===== config.mk =====
export PLATFORM = asap7
export DESIGN_NAME = pipelined_controller_flat
export DESIGN_NICKNAME = d
export VERILOG_FILES = /design/src/rtl/pipelined_controller_if.sv /design/src/rtl/pipelined_controller.sv /design/src/flat_wrapper.sv
export SDC_FILE = /design/constraint.sdc
export NUM_CORES = 1
export LEC_CHECK = 0
export ABC_AREA = 1
export BUFFER_PORTS_ARGS = -buffer_cell BUFx2_ASAP7_75t_R
export CAP_MARGIN = 15
export CORE_AREA = 1 1 11.4 11.6
export CORNER = TC
export DETAILED_ROUTE_END_ITERATION = 8
export DIE_AREA = 0 0 12.4 12.6
export PLACE_DENSITY = 0.69
export SYNTH_ARGS = -nofsm -noshare
export SYNTH_HDL_FRONTEND = slang
export SYNTH_SLANG_ARGS = --single-unit

===== constraint.sdc =====
# times in ps, capacitances in fF
create_clock -name clk -period 370 [get_ports clk]
set_input_delay 111 -clock clk [delete_from_list [all_inputs] [get_ports clk]]
set_output_delay 111 -clock clk [all_outputs]
set_load 1 [all_outputs]

===== src/rtl/pipelined_controller_if.sv =====
// pipelined_controller_if: decode inputs, pipeline control outputs and hazard selects of the RV32I controller.
interface pipelined_controller_if #(parameter int REGADDR_W = 5);
  logic [6:0] op_d;
  logic [2:0] funct3_d;
  logic funct7b5_d, funct7b0_d;
  logic [REGADDR_W-1:0] rs1_d, rs2_d, rd_d;
  logic Zero_e;
  logic [2:0] ImmSrc_d;
  logic illegal_d;
  logic ALUSrcA_e, ALUSrcB_e;
  logic [4:0] ALUControl_e;
  logic PCSrc_e, Jalr_e;
  logic [1:0] ForwardA_e, ForwardB_e;
  logic MemWrite_m;
  logic [1:0] Store_m;
  logic [2:0] Load_m;
  logic RegWrite_w;
  logic [1:0] ResultSrc_w;
  logic StallF, StallD, FlushD, FlushE;
  modport master (
    output op_d, funct3_d, funct7b5_d, funct7b0_d, rs1_d, rs2_d, rd_d, Zero_e,
    input ImmSrc_d, illegal_d, ALUSrcA_e, ALUSrcB_e, ALUControl_e, PCSrc_e, Jalr_e,
    ForwardA_e, ForwardB_e, MemWrite_m, Store_m, Load_m, RegWrite_w, ResultSrc_w,
    StallF, StallD, FlushD, FlushE
  );
  modport slave (
    input op_d, funct3_d, funct7b5_d, funct7b0_d, rs1_d, rs2_d, rd_d, Zero_e,
    output ImmSrc_d, illegal_d, ALUSrcA_e, ALUSrcB_e, ALUControl_e, PCSrc_e, Jalr_e,
    ForwardA_e, ForwardB_e, MemWrite_m, Store_m, Load_m, RegWrite_w, ResultSrc_w,
    StallF, StallD, FlushD, FlushE
  );
endinterface


===== src/rtl/pipelined_controller.sv =====
// pipelined_controller: RV32I decode, D/E/M/W control pipeline, branch resolve, stall/flush/forward.
// Define RV32M_EN to decode the RV32M multiply/divide group.
module pipelined_controller #(parameter int REGADDR_W = 5) (
  input logic clk,
  input logic reset,
  pipelined_controller_if.slave bus
);
  typedef struct packed {
    logic reg_write;
    logic mem_write;
    logic branch;
    logic jump;
    logic jalr;
    logic src_a;
    logic src_b;
    logic [1:0] result_src;
    logic [4:0] alu_ctl;
    logic [2:0] funct3;
  } ctrl_t;
  ctrl_t dec, ctrl_e_d, ctrl_e_q;
  logic [REGADDR_W-1:0] rs1_e_q, rs2_e_q, rd_e_q, rd_m_q, rd_w_q;
  logic reg_write_m_q, mem_write_m_q, reg_write_w_q;
  logic [1:0] result_src_m_q, result_src_w_q;
  logic [2:0] funct3_m_q, f3;
  logic [4:0] alu_op;
  logic illegal, r_base, lw_stall, taken, pc_src, flush_e;
  function automatic logic [1:0] fwd(input logic [REGADDR_W-1:0] rs, input logic we_m,
      input logic [REGADDR_W-1:0] rd_m, input logic we_w, input logic [REGADDR_W-1:0] rd_w);
    return (we_m && rd_m != '0 && rd_m == rs) ? 2'b10 :
           (we_w && rd_w != '0 && rd_w == rs) ? 2'b01 : 2'b00;
  endfunction
  assign f3 = bus.funct3_d;
  assign alu_op = f3 == 3'b001 ? 5'b00111 : f3 == 3'b010 ? 5'b00101 : f3 == 3'b011 ? 5'b00110 :
                  f3 == 3'b100 ? 5'b00100 : f3 == 3'b101 ? (bus.funct7b5_d ? 5'b01001 : 5'b01000) :
                  f3 == 3'b110 ? 5'b00011 : f3 == 3'b111 ? 5'b00010 : 5'b00000;
  // funct7b5 is only a legal R-type modifier on add/sub and srl/sra
  assign r_base = ~bus.funct7b0_d & (~bus.funct7b5_d | f3 == 3'b000 | f3 == 3'b101);
  always_comb begin
    dec = '0;
    illegal = 1'b0;
    bus.ImmSrc_d = 3'b000;
    dec.funct3 = f3;
    case (bus.op_d)
      7'b0000011: begin
        dec.reg_write = 1'b1;
        dec.src_b = 1'b1;
        dec.result_src = 2'b01;
        illegal = f3 == 3'b011 || f3[2:1] == 2'b11;
      end
      7'b0010011: begin
        dec.reg_write = 1'b1;
        dec.src_b = 1'b1;
        dec.alu_ctl = alu_op;
        illegal = f3 == 3'b001 && bus.funct7b5_d;
      end
      7'b0010111: begin
        dec.reg_write = 1'b1;
        dec.src_a = 1'b1;
        dec.src_b = 1'b1;
        bus.ImmSrc_d = 3'b011;
      end
      7'b0100011: begin
        dec.mem_write = 1'b1;
        dec.src_b = 1'b1;
        bus.ImmSrc_d = 3'b001;
        illegal = f3[2] | (f3[1] & f3[0]);
      end
      7'b0110011: begin
        dec.reg_write = 1'b1;
        dec.alu_ctl = (f3 == 3'b000 && bus.funct7b5_d) ? 5'b00001 : alu_op;
        illegal = ~r_base;
`ifdef RV32M_EN
        if (bus.funct7b0_d && !bus.funct7b5_d) begin
          dec.alu_ctl = {2'b10, f3};
          illegal = 1'b0;
        end
`endif
      end
      7'b0110111: begin
        dec.reg_write = 1'b1;
        dec.result_src = 2'b11;
        bus.ImmSrc_d = 3'b011;
      end
      7'b1100011: begin
        dec.branch = 1'b1;
        dec.alu_ctl = f3[2] ? (f3[1] ? 5'b00110 : 5'b00101) : 5'b00001;
        bus.ImmSrc_d = 3'b010;
        illegal = f3[2:1] == 2'b01;
      end
      7'b1100111: begin
        dec.reg_write = 1'b1;
        dec.jump = 1'b1;
        dec.jalr = 1'b1;
        dec.src_b = 1'b1;
        dec.result_src = 2'b10;
        illegal = f3 != 3'b000;
      end
      7'b1101111: begin
        dec.reg_write = 1'b1;
        dec.jump = 1'b1;
        dec.src_a = 1'b1;
        dec.src_b = 1'b1;
        dec.result_src = 2'b10;
        bus.ImmSrc_d = 3'b100;
      end
      default: illegal = 1'b1;
    endcase
    if (illegal) dec = '0;
  end
  assign lw_stall = ctrl_e_q.result_src == 2'b01 && ctrl_e_q.reg_write && rd_e_q != '0 &&
                    (rd_e_q == bus.rs1_d || rd_e_q == bus.rs2_d);
  // beq/bge/bgeu take on Zero, bne/blt/bltu on !Zero
  assign taken = bus.Zero_e ^ ctrl_e_q.funct3[0] ^ ctrl_e_q.funct3[2];
  assign pc_src = (ctrl_e_q.branch & taken) | ctrl_e_q.jump;
  assign flush_e = lw_stall | pc_src;
  assign ctrl_e_d = flush_e ? '0 : dec;
  always_ff @(posedge clk) begin
    if (reset) begin
      ctrl_e_q <= '0;
      rs1_e_q <= '0;
      rs2_e_q <= '0;
      rd_e_q <= '0;
      reg_write_m_q <= 1'b0;
      mem_write_m_q <= 1'b0;
      result_src_m_q <= '0;
      funct3_m_q <= '0;
      rd_m_q <= '0;
      reg_write_w_q <= 1'b0;
      result_src_w_q <= '0;
      rd_w_q <= '0;
    end else begin
      ctrl_e_q <= ctrl_e_d;
      rs1_e_q <= flush_e ? '0 : bus.rs1_d;
      rs2_e_q <= flush_e ? '0 : bus.rs2_d;
      rd_e_q <= flush_e ? '0 : bus.rd_d;
      reg_write_m_q <= ctrl_e_q.reg_write;
      mem_write_m_q <= ctrl_e_q.mem_write;
      result_src_m_q <= ctrl_e_q.result_src;
      funct3_m_q <= ctrl_e_q.funct3;
      rd_m_q <= rd_e_q;
      reg_write_w_q <= reg_write_m_q;
      result_src_w_q <= result_src_m_q;
      rd_w_q <= rd_m_q;
    end
  end
  assign bus.illegal_d = illegal;
  assign bus.ALUSrcA_e = ctrl_e_q.src_a;
  assign bus.ALUSrcB_e = ctrl_e_q.src_b;
  assign bus.ALUControl_e = ctrl_e_q.alu_ctl;
  assign bus.PCSrc_e = pc_src;
  assign bus.Jalr_e = ctrl_e_q.jalr;
  assign bus.ForwardA_e = fwd(rs1_e_q, reg_write_m_q, rd_m_q, reg_write_w_q, rd_w_q);
  assign bus.ForwardB_e = fwd(rs2_e_q, reg_write_m_q, rd_m_q, reg_write_w_q, rd_w_q);
  assign bus.MemWrite_m = mem_write_m_q;
  assign bus.Store_m = funct3_m_q[1:0];
  assign bus.Load_m = funct3_m_q;
  assign bus.RegWrite_w = reg_write_w_q;
  assign bus.ResultSrc_w = result_src_w_q;
  assign bus.StallF = lw_stall;
  assign bus.StallD = lw_stall;
  assign bus.FlushD = pc_src;
  assign bus.FlushE = flush_e;
endmodule


===== src/flat_wrapper.sv =====
// flat-port wrapper written by rule: the top's interface ports become plain ports
module pipelined_controller_flat 
#(parameter int REGADDR_W = 5)
  (clk, reset, bus_op_d, bus_funct3_d, bus_funct7b5_d, bus_funct7b0_d, bus_rs1_d, bus_rs2_d, bus_rd_d, bus_Zero_e, bus_ImmSrc_d, bus_illegal_d, bus_ALUSrcA_e, bus_ALUSrcB_e, bus_ALUControl_e, bus_PCSrc_e, bus_Jalr_e, bus_ForwardA_e, bus_ForwardB_e, bus_MemWrite_m, bus_Store_m, bus_Load_m, bus_RegWrite_w, bus_ResultSrc_w, bus_StallF, bus_StallD, bus_FlushD, bus_FlushE);
  pipelined_controller_if #(.REGADDR_W(REGADDR_W)) bus_i ();
  input logic clk;
  input logic reset;
  input wire logic [$bits(bus_i.op_d)-1:0] bus_op_d;
  input wire logic [$bits(bus_i.funct3_d)-1:0] bus_funct3_d;
  input wire logic [$bits(bus_i.funct7b5_d)-1:0] bus_funct7b5_d;
  input wire logic [$bits(bus_i.funct7b0_d)-1:0] bus_funct7b0_d;
  input wire logic [$bits(bus_i.rs1_d)-1:0] bus_rs1_d;
  input wire logic [$bits(bus_i.rs2_d)-1:0] bus_rs2_d;
  input wire logic [$bits(bus_i.rd_d)-1:0] bus_rd_d;
  input wire logic [$bits(bus_i.Zero_e)-1:0] bus_Zero_e;
  output wire logic [$bits(bus_i.ImmSrc_d)-1:0] bus_ImmSrc_d;
  output wire logic [$bits(bus_i.illegal_d)-1:0] bus_illegal_d;
  output wire logic [$bits(bus_i.ALUSrcA_e)-1:0] bus_ALUSrcA_e;
  output wire logic [$bits(bus_i.ALUSrcB_e)-1:0] bus_ALUSrcB_e;
  output wire logic [$bits(bus_i.ALUControl_e)-1:0] bus_ALUControl_e;
  output wire logic [$bits(bus_i.PCSrc_e)-1:0] bus_PCSrc_e;
  output wire logic [$bits(bus_i.Jalr_e)-1:0] bus_Jalr_e;
  output wire logic [$bits(bus_i.ForwardA_e)-1:0] bus_ForwardA_e;
  output wire logic [$bits(bus_i.ForwardB_e)-1:0] bus_ForwardB_e;
  output wire logic [$bits(bus_i.MemWrite_m)-1:0] bus_MemWrite_m;
  output wire logic [$bits(bus_i.Store_m)-1:0] bus_Store_m;
  output wire logic [$bits(bus_i.Load_m)-1:0] bus_Load_m;
  output wire logic [$bits(bus_i.RegWrite_w)-1:0] bus_RegWrite_w;
  output wire logic [$bits(bus_i.ResultSrc_w)-1:0] bus_ResultSrc_w;
  output wire logic [$bits(bus_i.StallF)-1:0] bus_StallF;
  output wire logic [$bits(bus_i.StallD)-1:0] bus_StallD;
  output wire logic [$bits(bus_i.FlushD)-1:0] bus_FlushD;
  output wire logic [$bits(bus_i.FlushE)-1:0] bus_FlushE;
  assign bus_i.op_d = bus_op_d;
  assign bus_i.funct3_d = bus_funct3_d;
  assign bus_i.funct7b5_d = bus_funct7b5_d;
  assign bus_i.funct7b0_d = bus_funct7b0_d;
  assign bus_i.rs1_d = bus_rs1_d;
  assign bus_i.rs2_d = bus_rs2_d;
  assign bus_i.rd_d = bus_rd_d;
  assign bus_i.Zero_e = bus_Zero_e;
  assign bus_ImmSrc_d = bus_i.ImmSrc_d;
  assign bus_illegal_d = bus_i.illegal_d;
  assign bus_ALUSrcA_e = bus_i.ALUSrcA_e;
  assign bus_ALUSrcB_e = bus_i.ALUSrcB_e;
  assign bus_ALUControl_e = bus_i.ALUControl_e;
  assign bus_PCSrc_e = bus_i.PCSrc_e;
  assign bus_Jalr_e = bus_i.Jalr_e;
  assign bus_ForwardA_e = bus_i.ForwardA_e;
  assign bus_ForwardB_e = bus_i.ForwardB_e;
  assign bus_MemWrite_m = bus_i.MemWrite_m;
  assign bus_Store_m = bus_i.Store_m;
  assign bus_Load_m = bus_i.Load_m;
  assign bus_RegWrite_w = bus_i.RegWrite_w;
  assign bus_ResultSrc_w = bus_i.ResultSrc_w;
  assign bus_StallF = bus_i.StallF;
  assign bus_StallD = bus_i.StallD;
  assign bus_FlushD = bus_i.FlushD;
  assign bus_FlushE = bus_i.FlushE;
  pipelined_controller #(.REGADDR_W(REGADDR_W)) u_core (.clk(clk), .reset(reset), .bus(bus_i));
endmodule

* Word level (Yosys, flattened, before mapping)
Index checks and enable logic that the tools add are counted.
Operators by class: bitwise operators 13, muxes and demuxes 26, equality and inequality tests 25, reduce and logical (&&, ||, !) cells 26
Operators with widths (count):
- $mux W5 | 8
- $eq A5 B5 Y1 | 6
- $eq A7 B6 Y1 const B | 3
- $eq A7 B7 Y1 const B | 3
- $pmux W5 S3 | 1
- $reduce_bool A5 Y1 | 3
- $eq A7 B5 Y1 const B | 2
- $eq A3 B3 Y1 const B | 4
- $pmux W3 S4 | 1
- $logic_and A1 B1 Y1 | 11
- $mux W1 | 10
- $mux W2 | 4
- $reduce_or A2 Y1 | 4
- $eq A7 B2 Y1 const B | 1
- $pmux W1 S7 | 1
- $reduce_or A7 Y1 | 1
- $eq A3 B2 Y1 const B | 2
- $pmux W2 S3 | 1
- $reduce_or A3 Y1 | 2
- $reduce_or A6 Y1 | 1
- $or A1 B1 Y1 | 5
- $eq A2 B1 Y1 const B | 2
- $and A1 B1 Y1 | 3
- $eq A3 B1 Y1 const B | 1
- other kinds (6) | 10
Storage, ports and cells: bits in registers 52, output and inout port bits 30, input port bits 30, word-level logic and storage cells 111

* Depth between registers and ports, before layout
Gate-level depths: netlist (run 1).
depth in word-level cells 10, gate-level depth with buffers 11, depth with buffers taken out 10

* Least setup slack after synthesis (run 1)
OpenSTA, ideal clock, no wires.
path kind input to output, start point in bus_op_d[3], end point out bus_illegal_d, stages 9, path buffers 1, arrival 263.2 ps, required time 259.0 ps, path slack -4.2 ps, path through BUFx6f NOR2x2 NAND2x2 NOR2x2 NOR2x2 NAND2x2 NAND2x2 NOR2x2 INVx1
On the way: longest elaborated chain between the ends 3, elaborated cells on any way between the ends 11, classes of those cells eq/ne: 9; mux: 1; reduce/logical: 1
Ends and longest elaborated chain:
- start, declared | line flat_wrapper.sv:8 | input wire logic [$bits(bus_i.op_d)-1:0] bus_op_d;
- $eq A7 B6 Y1, or another cell as far along | line pipelined_controller.sv:43 | case (bus.op_d)
- $reduce_or A3 Y1 (no source line)
- $pmux W1 S7 * | line pipelined_controller.sv:43
- end, declared | line flat_wrapper.sv:17 | output wire logic [$bits(bus_i.illegal_d)-1:0] bus_illegal_d;
Every way passes the cells marked *; elsewhere a longest branch is shown, timed or not.

* Final worst setup path (run 1)
start point in bus_op_d[0], end point out bus_illegal_d
The elaborated chain is that of the path after synthesis.

==> results of run 1 <==
-- report_power, final --
part	leakage, nW	internal, mW	switching (mW)
Combinational	34.9	0.0343	0.0258
Sequential	11.3	0.164	0.00391
Clock	1.39	0.0451	0.0568
Total	47.6	0.244	0.0865
-- logic make-up after synthesis --
group / after synthesis / synth area share
AO/OA/AOI/OAI: 20 / 0.0585
flip-flops: 51 / 0.382
AND/OR/NAND/NOR: 122 / 0.338
XOR/XNOR: 33 / 0.136
buffers and inverters: 53 / 0.0836
other: 1 / 0.00112
-- through the flow --
step	power, mW	setup WS [ps]	hold slack [ps]	setup TNS [ps]	util
finish	0.330	-8.41	43.4	-25.9	0.479
global route	0.340	-21.9	45.2	-121	0.479
CTS	0.330	-12.1	43.3	-47.8	0.465
detailed placement	0.229	-24.0	46.9	-37.6	0.436
global placement	0.228	-21.0	46.5	-31.3	0.436
floorplan	0.214	0.429	45.1	0	-
-- metal layers --
layer	GRT usage	vias up
M1	-	1051
M2	0.0988	1200
M3	0.111	85
M4	0.0166	41
M5	0.0279	0
M6	0	0
M7	0	-
-- worst max-delay path by stage --
| stage | slack (ps) | to |
|---|---|---|
| finish | -8 | bus_illegal_d |
| global route | -22 | bus_FlushE |
| floorplan | 0.4 | bus_illegal_d |
| detailed placement | -24 | bus_illegal_d |
| global placement | -21 | bus_illegal_d |
| CTS | -12 | bus_FlushE |
-- flip-flops by register name, summed over array words and instances (netlist names), 2 cells and up --
name and cells:
u_core.rd_e_q 5, u_core.ctrl_e_q 9, u_core.rs2_e_q 5, u_core.rd_w_q 5
u_core.result_src_m_q 2, u_core.bus.Load_m 3, u_core.bus.ResultSrc_w 2, u_core.rs1_e_q 5
u_core.bus.ALUControl_e 4, u_core.rd_m_q 5
-- cell type report --
class | count | area, sq um
Clock inverter | 2 | 0.248
Tap cell | 76 | 2.22
Fill cell | 538 | 55.4
Inverter | 36 | 1.81
Timing Repair Buffer | 110 | 9.99
Clock buffer | 6 | 0.802
Multi-Input combinational cell | 175 | 21.0
Tie cell | 1 | 0.0437
Sequential cell | 51 | 14.9
-- cells in the final DEF (no fill, tap or decap), drive strengths merged, types with 7 or more instances in the layout --
cell type,n
AND2,21
AND3,8
AO21,7
AOI21,7
BUF,116
DFFHQN,51
INV,38
NAND2,14
NAND3,9
NOR2,49
NOR3,7
XNOR2,20
XOR2,13
-- repair_timing --
action,4_1_cts,5_1_grt
gates resized for setup,30,16
pin swaps,24,20
endpoints found under the setup margin,8,10
setup buffers,12,10
==> out/qor.txt, run 1 <==
Fraction of the yosys area taken by sequential cells: 0.382
Worst R2R End: u_core.ctrl_e_q[16]
Synth warn: 1
Status: finished with violations
Skew final: 6.32 ps
Required @ worst endpoint: 259 ps
Hold crit path type: flip-flop to flip-flop
Crit path cell chain: BUFx12f -> AND2x4 -> NAND2x2 -> NOR2x2 -> NOR2x2 -> NAND2x2 -> NAND2x2 -> NOR2x2 -> INVx2 -> BUFx3
Yosys cell types: 31
Pleak: 47.6 nW
# diodes: 0
Worst hold stages: 1
Failing checks: setup timing
Clk sinks: 51
Most used DFF post-synth: DFFHQNx1
Residual DRC: 0
Fraction of synthesized cell area taken by the top area cell type: 0.382
CP max-delay cell: NAND2x2
Post-Syn Area: 38.9 sq um
Hold_sp: u_core.ctrl_e_q[1]
Setup-failing EPs final: 6
Hold buffers post-CTS: 0
Antenna Violating Nets Remaining: 0
Syn_area_per_cell: 0.139 sq um
CP max FO: 6
Drt wl/cell: 1.39 um
Initial DRC count: 22
M4 Routed Length: 36 um
Die area: 156 sq um
Setup crit start: bus_op_d[0]
Initial core utilization: 0.366
Worst setup margin: -8.41 ps
Final Hold Vio Count: 0
Max-cap violations: 0
Crit path launch type: input port
DRT Pass-1 Iters: 3
First-pass GRT wire length: 1050 um
Core area: 106 sq um
Synth-to-Final Area Change: 31.0%
GPL Wtd Cong: 0.536
Reg2Reg Setup Slack: 62 ps
Synth cell count leaders: 51 x DFFHQNx1, 37 x NOR2x1, 31 x INVx1, 21 x AND2x2, 20 x XNOR2x2
Worst-path clk slew: 48 ps
Critical path arrival: 267 ps
Critical path's top delay family: simple AND/OR/NAND/NOR gates
Min cycle time layout: 378 ps
Largest area contributor in the netlist: DFFHQNx1
Synth Register Bits: 51
Final Non-Filler Cells: 457
Clk buf depth: 2
Die Span Y: 12.6 um
Syn Inst Count: 280
Unrepaired setup endpoints after global routing: true
Path depth of the worst reg2reg path: 9
Final Instance Area: 50.9 sq um
H-tree depth: 2
Area post-placement: 46.4 sq um
Slowest cell delay on critical path: 23 ps
Largest net degree at the start of global routing: 21
Slew Limit Fails: 0
I/O pin total: 60
Rows: 38
Syn nets: 310
Most numerous cell in the Yosys netlist: DFFHQNx1
Total CTS buffers: 5
Hold Path End: u_core.bus.Load_m[1]
PortBufs: 58
TritonCTS clock tree: built
Aggregate global-route resource usage: 0.0522
Worst VDD drop: 2650 uV
Worst path depth: 10
Vias in the first global route: 2468
Fraction of registers with async set/reset: 0
Die width: 12.4 um
Buf+Inv Stages, Crit Path: 3
M3 wire length: 332 um
Fraction of layout cells with a size suffix above 1: 0.525
Slew at the pin closest to its max-slew limit: 104 ps
Final worst path period share: 1.02
Nets: 410
Kind of critical path: input port to output pin
Max-slew headroom: 0.675
Area contributors post-synth: DFFHQNx1 38%, NOR2x1 8.3%, XNOR2x2 8.2%, XOR2x2 5.4%, AND2x2 4.7%
FMAX: 2.64 GHz
GR Overflow Total: 0
Cells after DPL: 427
Vias/cell: 5.20
Worst-Skew Late Latency: 61 ps
WL final: 635 um
Post-DP HPWL: 529 um
CTS root buffer: BUFx2
Vias: 2377
M2 wire length: 225 um
Reg-to-Reg Start: u_core.rd_e_q[3]
Power Dens Cells: 6480 nW/um^2
Highest routed metal layer: M5
Critical path capture point type: output pin
No activity file was read; power rests on OpenSTA's default activity.
==> run 2, diff against run 1 <==
--- a/config.mk
+++ b/config.mk
@@ -12,7 +12,6 @@
 export CORNER = TC
 export DETAILED_ROUTE_END_ITERATION = 8
 export DIE_AREA = 0 0 12.4 12.6
-export PLACE_DENSITY = 0.69
 export SYNTH_ARGS = -nofsm -noshare
 export SYNTH_HDL_FRONTEND = slang
 export SYNTH_SLANG_ARGS = --single-unit
==> run 2 against run 1 <==
- the run still ends with setup timing unresolved
- hold slack worse by 2.1 ps
- routed wire length is 3.8% lower
- register-to-register slack gained 5 ps
- clock skew down 0.96 ps
- sequential cell count is the same
- non-clock buffer count is 8 lower
- setup slack improved by 2.0 ps
- largest cell class unchanged
- largest power group unchanged
==> out/qor.txt, run 2 (same netlist as run 1, synthesis figures left out) <==
Synth-to-Final Area Change: 28.3%
Aggregate global-route resource usage: 0.0519 (-0.000254)
Hold crit path type: flip-flop to flip-flop
Total CTS buffers: 5 (unchanged)
FILL cells: 552 (+2.6%)
H-tree depth: 2 (unchanged)
Initial core utilization: 0.366 (unchanged)
Status: finished with violations
Worst setup margin: -6.43 ps (+1.98 ps)
Path depth of the worst reg2reg path: 9 (unchanged)
PortBufs: 58 (unchanged)
Final Non-Filler Cells: 449 (-1.8%)
Max reg flops: 9 (unchanged)
Die area: 156 sq um (unchanged)
Die width: 12.4 um (unchanged)
Reg2Reg Setup Slack: 67 ps (+5 ps)
Power Dens Cells: 6040 nW/um^2 (-6.9%)
Hold Path End: u_core.bus.MemWrite_m
Hold_sp: u_core.ctrl_e_q[15]
Slew at the pin closest to its max-slew limit: 103 ps (-0.372 ps)
Overall power: 0.301 mW (-8.8%)
Pleak: 45.3 nW (-4.9%)
Nets: 402 (-2.0%)
DRT Pass-1 Iters: 3 (unchanged)
Slew Limit Fails: 0 (unchanged)
Critical path arrival: 265 ps (-2 ps)
Vias/cell: 5.10 (-1.9%)
Crit path launch type: input port
Clk buf depth: 2 (unchanged)
CTS root buffer: BUFx2
# diodes: 0 (unchanged)
Highest routed metal layer: M5
Critical path capture point type: output pin
FMAX: 2.66 GHz (+0.53%)
Final hold slack: 41.3 ps (-2.15 ps)
Fraction of layout cells with a size suffix above 1: 0.520 (-0.00483)
Worst-Skew Late Latency: 58 ps (-3 ps)
M4 Routed Length: 42 um (+17%)
Final Hold Vio Count: 0 (unchanged)
Initial DRC count: 21 (-4.5%)
Reg-to-Reg Start: u_core.rd_e_q[0]
Post-DP HPWL: 527 um (-0.26%)
Worst VDD drop: 2330 uV (-12%)
GR Overflow Total: 0 (unchanged)
Setup-failing EPs final: 3 (-3)
Failing checks: setup timing
Required @ worst endpoint: 259 ps (about the same)
Die Span Y: 12.6 um (unchanged)
Unrepaired setup endpoints after global routing: true
Vias in the first global route: 2398 (-2.8%)
Skew final: 5.35 ps (-0.963 ps)
Commonest non-fill, non-tap cell in the layout: BUFx3
TritonCTS clock tree: built
Worst R2R End: u_core.bus.ALUControl_e[0]
Commonest non-fill, non-tap cells in the layout: 53 x BUFx3, 51 x DFFHQNx1, 45 x BUFx2, 35 x NOR2x1, 29 x INVx1
WL final: 611 um (-3.8%)
M3 wire length: 311 um (-6.3%)
Kind of critical path: input port to output pin
Worst hold stages: 1 (unchanged)
Cells after DPL: 425 (-0.47%)
M2 wire length: 223 um (-0.89%)
CP max FO: 5 (-1)
Max-slew headroom: 0.677 (+0.00116)
Worst-path clk slew: 45 ps (-3 ps)
Residual DRC: 0 (unchanged)
I/O pin total: 60 (unchanged)
Hold buffers post-CTS: 0 (unchanged)
Antenna Violating Nets Remaining: 0 (unchanged)
First-pass GRT wire length: 1050 um (-0.48%)
Largest net degree at the start of global routing: 21 (unchanged)
Vias: 2291 (-3.6%)
Rows: 38 (unchanged)
Max-cap violations: 0 (unchanged)
GPL Wtd Cong: 0.530 (-1.0%)
Final worst path period share: 1.02 (-0.00534)
Clk sinks: 51 (unchanged)
Core area: 106 sq um (unchanged)
Min cycle time layout: 376 ps (-1.98 ps)
Drt wl/cell: 1.36 um (-2.1%)
Largest Register: u_core.ctrl_e_q
==> run 2: changes by cell type in the layout (fill, tap and decap cells not counted), sizes merged <==
| cell | previous run | this run |
|---|---|---|
| BUF | 116 | 108 |
==> run 2: critical path, stage by stage <==
cell,delay [ps]
BUFx6f,13
AND2x4,22
NAND2x2,17
NOR2x1,20
OAI21x1,19
NAND3x2,22
NOR2x2,15
INVx2,8
BUFx3,16
==> run 2: power breakdown <==
part / internal [mW] / switching, mW
registers: 0.164 / 0.00406
logic: 0.0334 / 0.0252
clock network: 0.0219 / 0.0522
==> run 2: stage by stage <==
stage               utilization  setup TNS [ps]  instance area, sq um  worst slack (ps)
global placement          0.434           -36.0                  46.2             -21.0
global route              0.469           -86.3                  49.9             -14.5
detailed placement        0.434           -37.8                  46.2             -22.3
CTS                       0.467           -20.3                  49.7             -6.19
finish                    0.469           -7.92                  49.9             -6.43
floorplan                     -               0                  38.9             0.429
==> run 2: per-layer routing <==
metal  up-vias  GRT usage
M1        1033          -
M2        1136      0.104
M3          84      0.106
M4          38     0.0187
M5           0     0.0246
M6           0          0
M7           -          0
==> run 2: cell type report <==
| type | instances | area (sq um) | share of cell area |
|---|---|---|---|
| clock buffer | 6 | 0.481 | 0.00964 |
| multi-input combinational | 175 | 21.2 | 0.424 |
| inverter | 36 | 1.76 | 0.0353 |
| timing repair buffer | 102 | 9.19 | 0.184 |
| tap | 76 | 2.22 | 0.0444 |
| clock inverter | 2 | 0.190 | 0.00380 |
| tie | 1 | 0.0437 | 0.000876 |
| sequential | 51 | 14.9 | 0.298 |
==> run 2: worst max path at each step <==
stage                                start                 to  slack (ps)
after floorplan                bus_op_d[3]      bus_illegal_d         0.4
after global placement         bus_op_d[0]      bus_illegal_d         -21
after detailed placement       bus_op_d[0]      bus_illegal_d         -22
after CTS                      bus_op_d[1]      bus_illegal_d          -6
after global routing      u_core.rd_m_q[3]  bus_ForwardB_e[0]         -14
final                          bus_op_d[0]      bus_illegal_d          -6
==> run 2: timing repair <==
item,CTS,global route
pin swaps,32,8
setup buffers,14,2
endpoints found under the setup margin,7,10
gates cloned,0,0
resized for setup,44,3
hold endpoints to repair,0,0
==> run 3, diff against run 2 <==
--- a/config.mk
+++ b/config.mk
@@ -5,13 +5,12 @@
 export SDC_FILE = /design/constraint.sdc
 export NUM_CORES = 1
 export LEC_CHECK = 0
-export ABC_AREA = 1
 export BUFFER_PORTS_ARGS = -buffer_cell BUFx2_ASAP7_75t_R
 export CAP_MARGIN = 15
-export CORE_AREA = 1 1 11.4 11.6
+export CORE_AREA = 1 1 11 11.2
 export CORNER = TC
 export DETAILED_ROUTE_END_ITERATION = 8
-export DIE_AREA = 0 0 12.4 12.6
+export DIE_AREA = 0 0 12 12.2
 export SYNTH_ARGS = -nofsm -noshare
 export SYNTH_HDL_FRONTEND = slang
 export SYNTH_SLANG_ARGS = --single-unit
==> constraint.sdc (replaced) <==
# times in ps, capacitances in fF
create_clock -name clk -period 350 [get_ports clk]
set_input_delay 105 -clock clk [delete_from_list [all_inputs] [get_ports clk]]
set_output_delay 105 -clock clk [all_outputs]
set_load 1 [all_outputs]
==> run 3 against run 2 <==
- the flow still finishes with violations (setup timing)
- synthesized area is 7.4% lower
- clock power grew 47%
- hold slack better by 4.1 ps
- sequential share of layout area grew 2.0 points
- clock-buffer cell count is the same
- clock skew is 1.2 ps higher
==> out/qor.txt, run 3 <==
Status: finished with violations
Failing checks: setup timing
PortBufs: 58 (unchanged)
Required @ worst endpoint: 245 ps (-14 ps)
Register area: 14.9 sq um (unchanged)
Worst R2R End: u_core.ctrl_e_q[16]
Multi-input logic area: 18.6 sq um (-12%)
GR Overflow Total: 0 (unchanged)
Largest Register: u_core.ctrl_e_q
Synth cell count leaders: 51 x DFFHQNx1, 25 x XNOR2x2, 23 x NOR2x1, 22 x INVx1, 20 x BUFx2
Slew at the pin closest to its max-slew limit: 83.7 ps (-19.8 ps)
Setup-failing EPs final: 10 (+7)
CTS root buffer: BUFx2
Initial DRC count: 53 (+150%)
CP max-delay cell: DFFHQNx1
I/O pin total: 60 (unchanged)
Worst VDD drop: 2410 uV (+3.7%)
Clk sinks: 51 (unchanged)
Nets: 371 (-7.7%)
Fraction of registers with async set/reset: 0 (unchanged)
FMAX: 2.55 GHz
Total CTS buffers: 5 (unchanged)
Max-cap violations: 0 (unchanged)
Synth warn: 1 (unchanged)
Hold Path End: u_core.bus.MemWrite_m
Die area: 146 sq um (-6.3%)
Slew Limit Fails: 0 (unchanged)
Commonest non-fill, non-tap cell in the layout: DFFHQNx1
Worst setup margin: -42.1 ps (-35.6 ps)
Post-Syn Area: 36.0 sq um (-7.4%)
Path depth of the worst reg2reg path: 6 (-3)
Die width: 12 um (-3.2%)
H-tree depth: 2 (unchanged)
Core area: 99.3 sq um (-6.7%)
Area contributors post-synth: DFFHQNx1 41%, XNOR2x2 11%, AND4x2 5.8%, NOR2x1 5.6%, AND2x2 4.6%
Synth Register Bits: 51 (unchanged)
Critical path arrival: 287 ps (+22 ps)
Most numerous cell in the Yosys netlist: DFFHQNx1
Hold crit path type: flip-flop to flip-flop
Drt wl/cell: 1.56 um (+15%)
Vias/cell: 5.74 (+13%)
Die Span Y: 12.2 um (-3.2%)
Post-DP HPWL: 524 um (-0.57%)
Area post-placement: 43.4 sq um (-6.1%)
Synth-to-Final Area Change: 29.9%
Worst-Skew Late Latency: 60 ps (+2 ps)
Kind of critical path: flip-flop to output pin
Max reg flops: 9 (unchanged)
Fraction of the yosys area taken by sequential cells: 0.413 (+0.0307)
Worst hold stages: 1 (unchanged)
WL final: 650 um (+6.4%)
Vias in the first global route: 2433 (+1.5%)
Final worst path period share: 1.12
Skew final: 6.54 ps (+1.19 ps)
Final hold slack: 45.4 ps (+4.14 ps)
Worst-path clk slew: 50 ps (+5 ps)
Power Dens Cells: 7310 nW/um^2 (+21%)
Reg2Reg Setup Slack: 65 ps (-2 ps)
First-pass GRT wire length: 1080 um (+3.6%)
Slowest cell delay on critical path: 75 ps (+52 ps)
Fin util: 0.471 (+0.00205)
Largest net degree at the start of global routing: 32 (+52%)
Rows: 37 (-2.6%)
FILL cells: 505 (-8.5%)
Yosys cell types: 30 (-3.2%)
Fraction of synthesized cell area taken by the top area cell type: 0.413 (+0.0307)
Hold_sp: u_core.ctrl_e_q[15]
Final Hold Vio Count: 0 (unchanged)
Syn nets: 288 (-7.1%)
Antenna Violating Nets Remaining: 0 (unchanged)
Syn Inst Count: 258 (-7.9%)
# diodes: 0 (unchanged)
Min cycle time layout: 392 ps
Pleak: 44.4 nW (-2.0%)
Aggregate global-route resource usage: 0.0563 (+0.00439)
GPL Wtd Cong: 0.527 (-0.68%)
DRT Pass-1 Iters: 4 (+1)
Residual DRC: 0 (unchanged)
TritonCTS clock tree: built
Unrepaired setup endpoints after global routing: true
Clk buf depth: 2 (unchanged)
Vias: 2389 (+4.3%)
Syn_area_per_cell: 0.140 sq um (+0.47%)
CP max FO: 4 (-1)
Crit path cell chain: XNOR2x2 -> OR5x1 -> AO21x2 -> NAND2x1 -> BUFx3
Reg-to-Reg Start: u_core.rd_e_q[4]
Largest area contributor in the netlist: DFFHQNx1
Most used DFF post-synth: DFFHQNx1
Final Instance Area: 46.8 sq um (-6.3%)
Critical path capture point type: output pin
Max-slew headroom: 0.739 (+0.0619)
Crit path launch type: flip-flop
Initial core utilization: 0.363 (-0.00288)
Fraction of layout cells with a size suffix above 1: 0.567 (+0.0471)
Commonest non-fill, non-tap cells in the layout: 51 x DFFHQNx1, 47 x BUFx2, 46 x BUFx3, 25 x XNOR2x2, 22 x NOR2x1
## run 3: kinds of logic after synthesis
kind of cell | after synthesis | synth area share
and+or+nand+nor | 102 | 0.291
AOI/OAI and AO/OA | 24 | 0.0693
xor gates and xnor gates | 33 | 0.147
other | 1 | 0.00122
buffers and inverters | 47 | 0.0786
DFF | 51 | 0.413
## run 3: what timing repair did
action,4_1_cts,5_1_grt
endpoints found under the setup margin,12,12
setup buffers,10,2
hold buffers,0,0
pin swaps,15,8
gates resized for setup,29,6
## run 3: layout make-up
type / instances / share of cell area
clock inverter: 2 / 0.00998
tap: 74 / 0.0461
sequential: 51 / 0.318
multi-input combinational: 159 / 0.398
inverter: 25 / 0.0252
timing repair buffer: 98 / 0.185
clock buffer: 6 / 0.0171
tie: 1 / 0.000935
## run 3: how the worst max path moves through the flow
stage,startpoint,endpoint,slack (ps),depth (start not counted)
floorplan,bus_op_d[5],bus_illegal_d,-35,7
global placement,bus_rs2_d[1],bus_StallF,-29,6
detailed placement,bus_op_d[2],bus_illegal_d,-29,7
CTS,u_core.rd_e_q[1],bus_FlushE,-45,5
global route,u_core.rd_e_q[1],bus_FlushE,-52,5
finish,u_core.rd_e_q[2],bus_FlushE,-42,5
## run 3: per-layer routing
metal,part of all wire,up-vias,wire length (um),GRT usage
M7,0,-,0,0
M2,0.38,1214,249,0.114
M3,0.50,108,328,0.119
M5,0.058,0,38,0.0259
M6,0,0,0,0
M1,-,1026,-,-
M4,0.051,41,33,0.0160
## run 3: worst max-delay path: cells and delay by family, from the launching register on
kind            cells  cell delay [ps]
flops               1               75
simple gates        2               59
xor+xnor            1               41
compound gates      1               32
buf+inv             1               18
## run 3: stage by stage
step / setup WS [ps] / power (mW) / instances / TNS (ps)
final: -42.1 / 0.342 / 416 / -225
after global routing: -52.4 / 0.352 / 416 / -333
after CTS: -45.1 / 0.344 / 414 / -255
after detailed placement: -29.4 / 0.236 / 396 / -153
after global placement: -29.1 / 0.236 / 396 / -148
after floorplan: -35.3 / 0.221 / 258 / -35.3
## run 3: where the power goes
group	switching [mW]	internal, mW	total (mW)
logic	0.0210	0.0338	0.0549
registers	0.00441	0.174	0.178
clock network	0.0608	0.0479	0.109
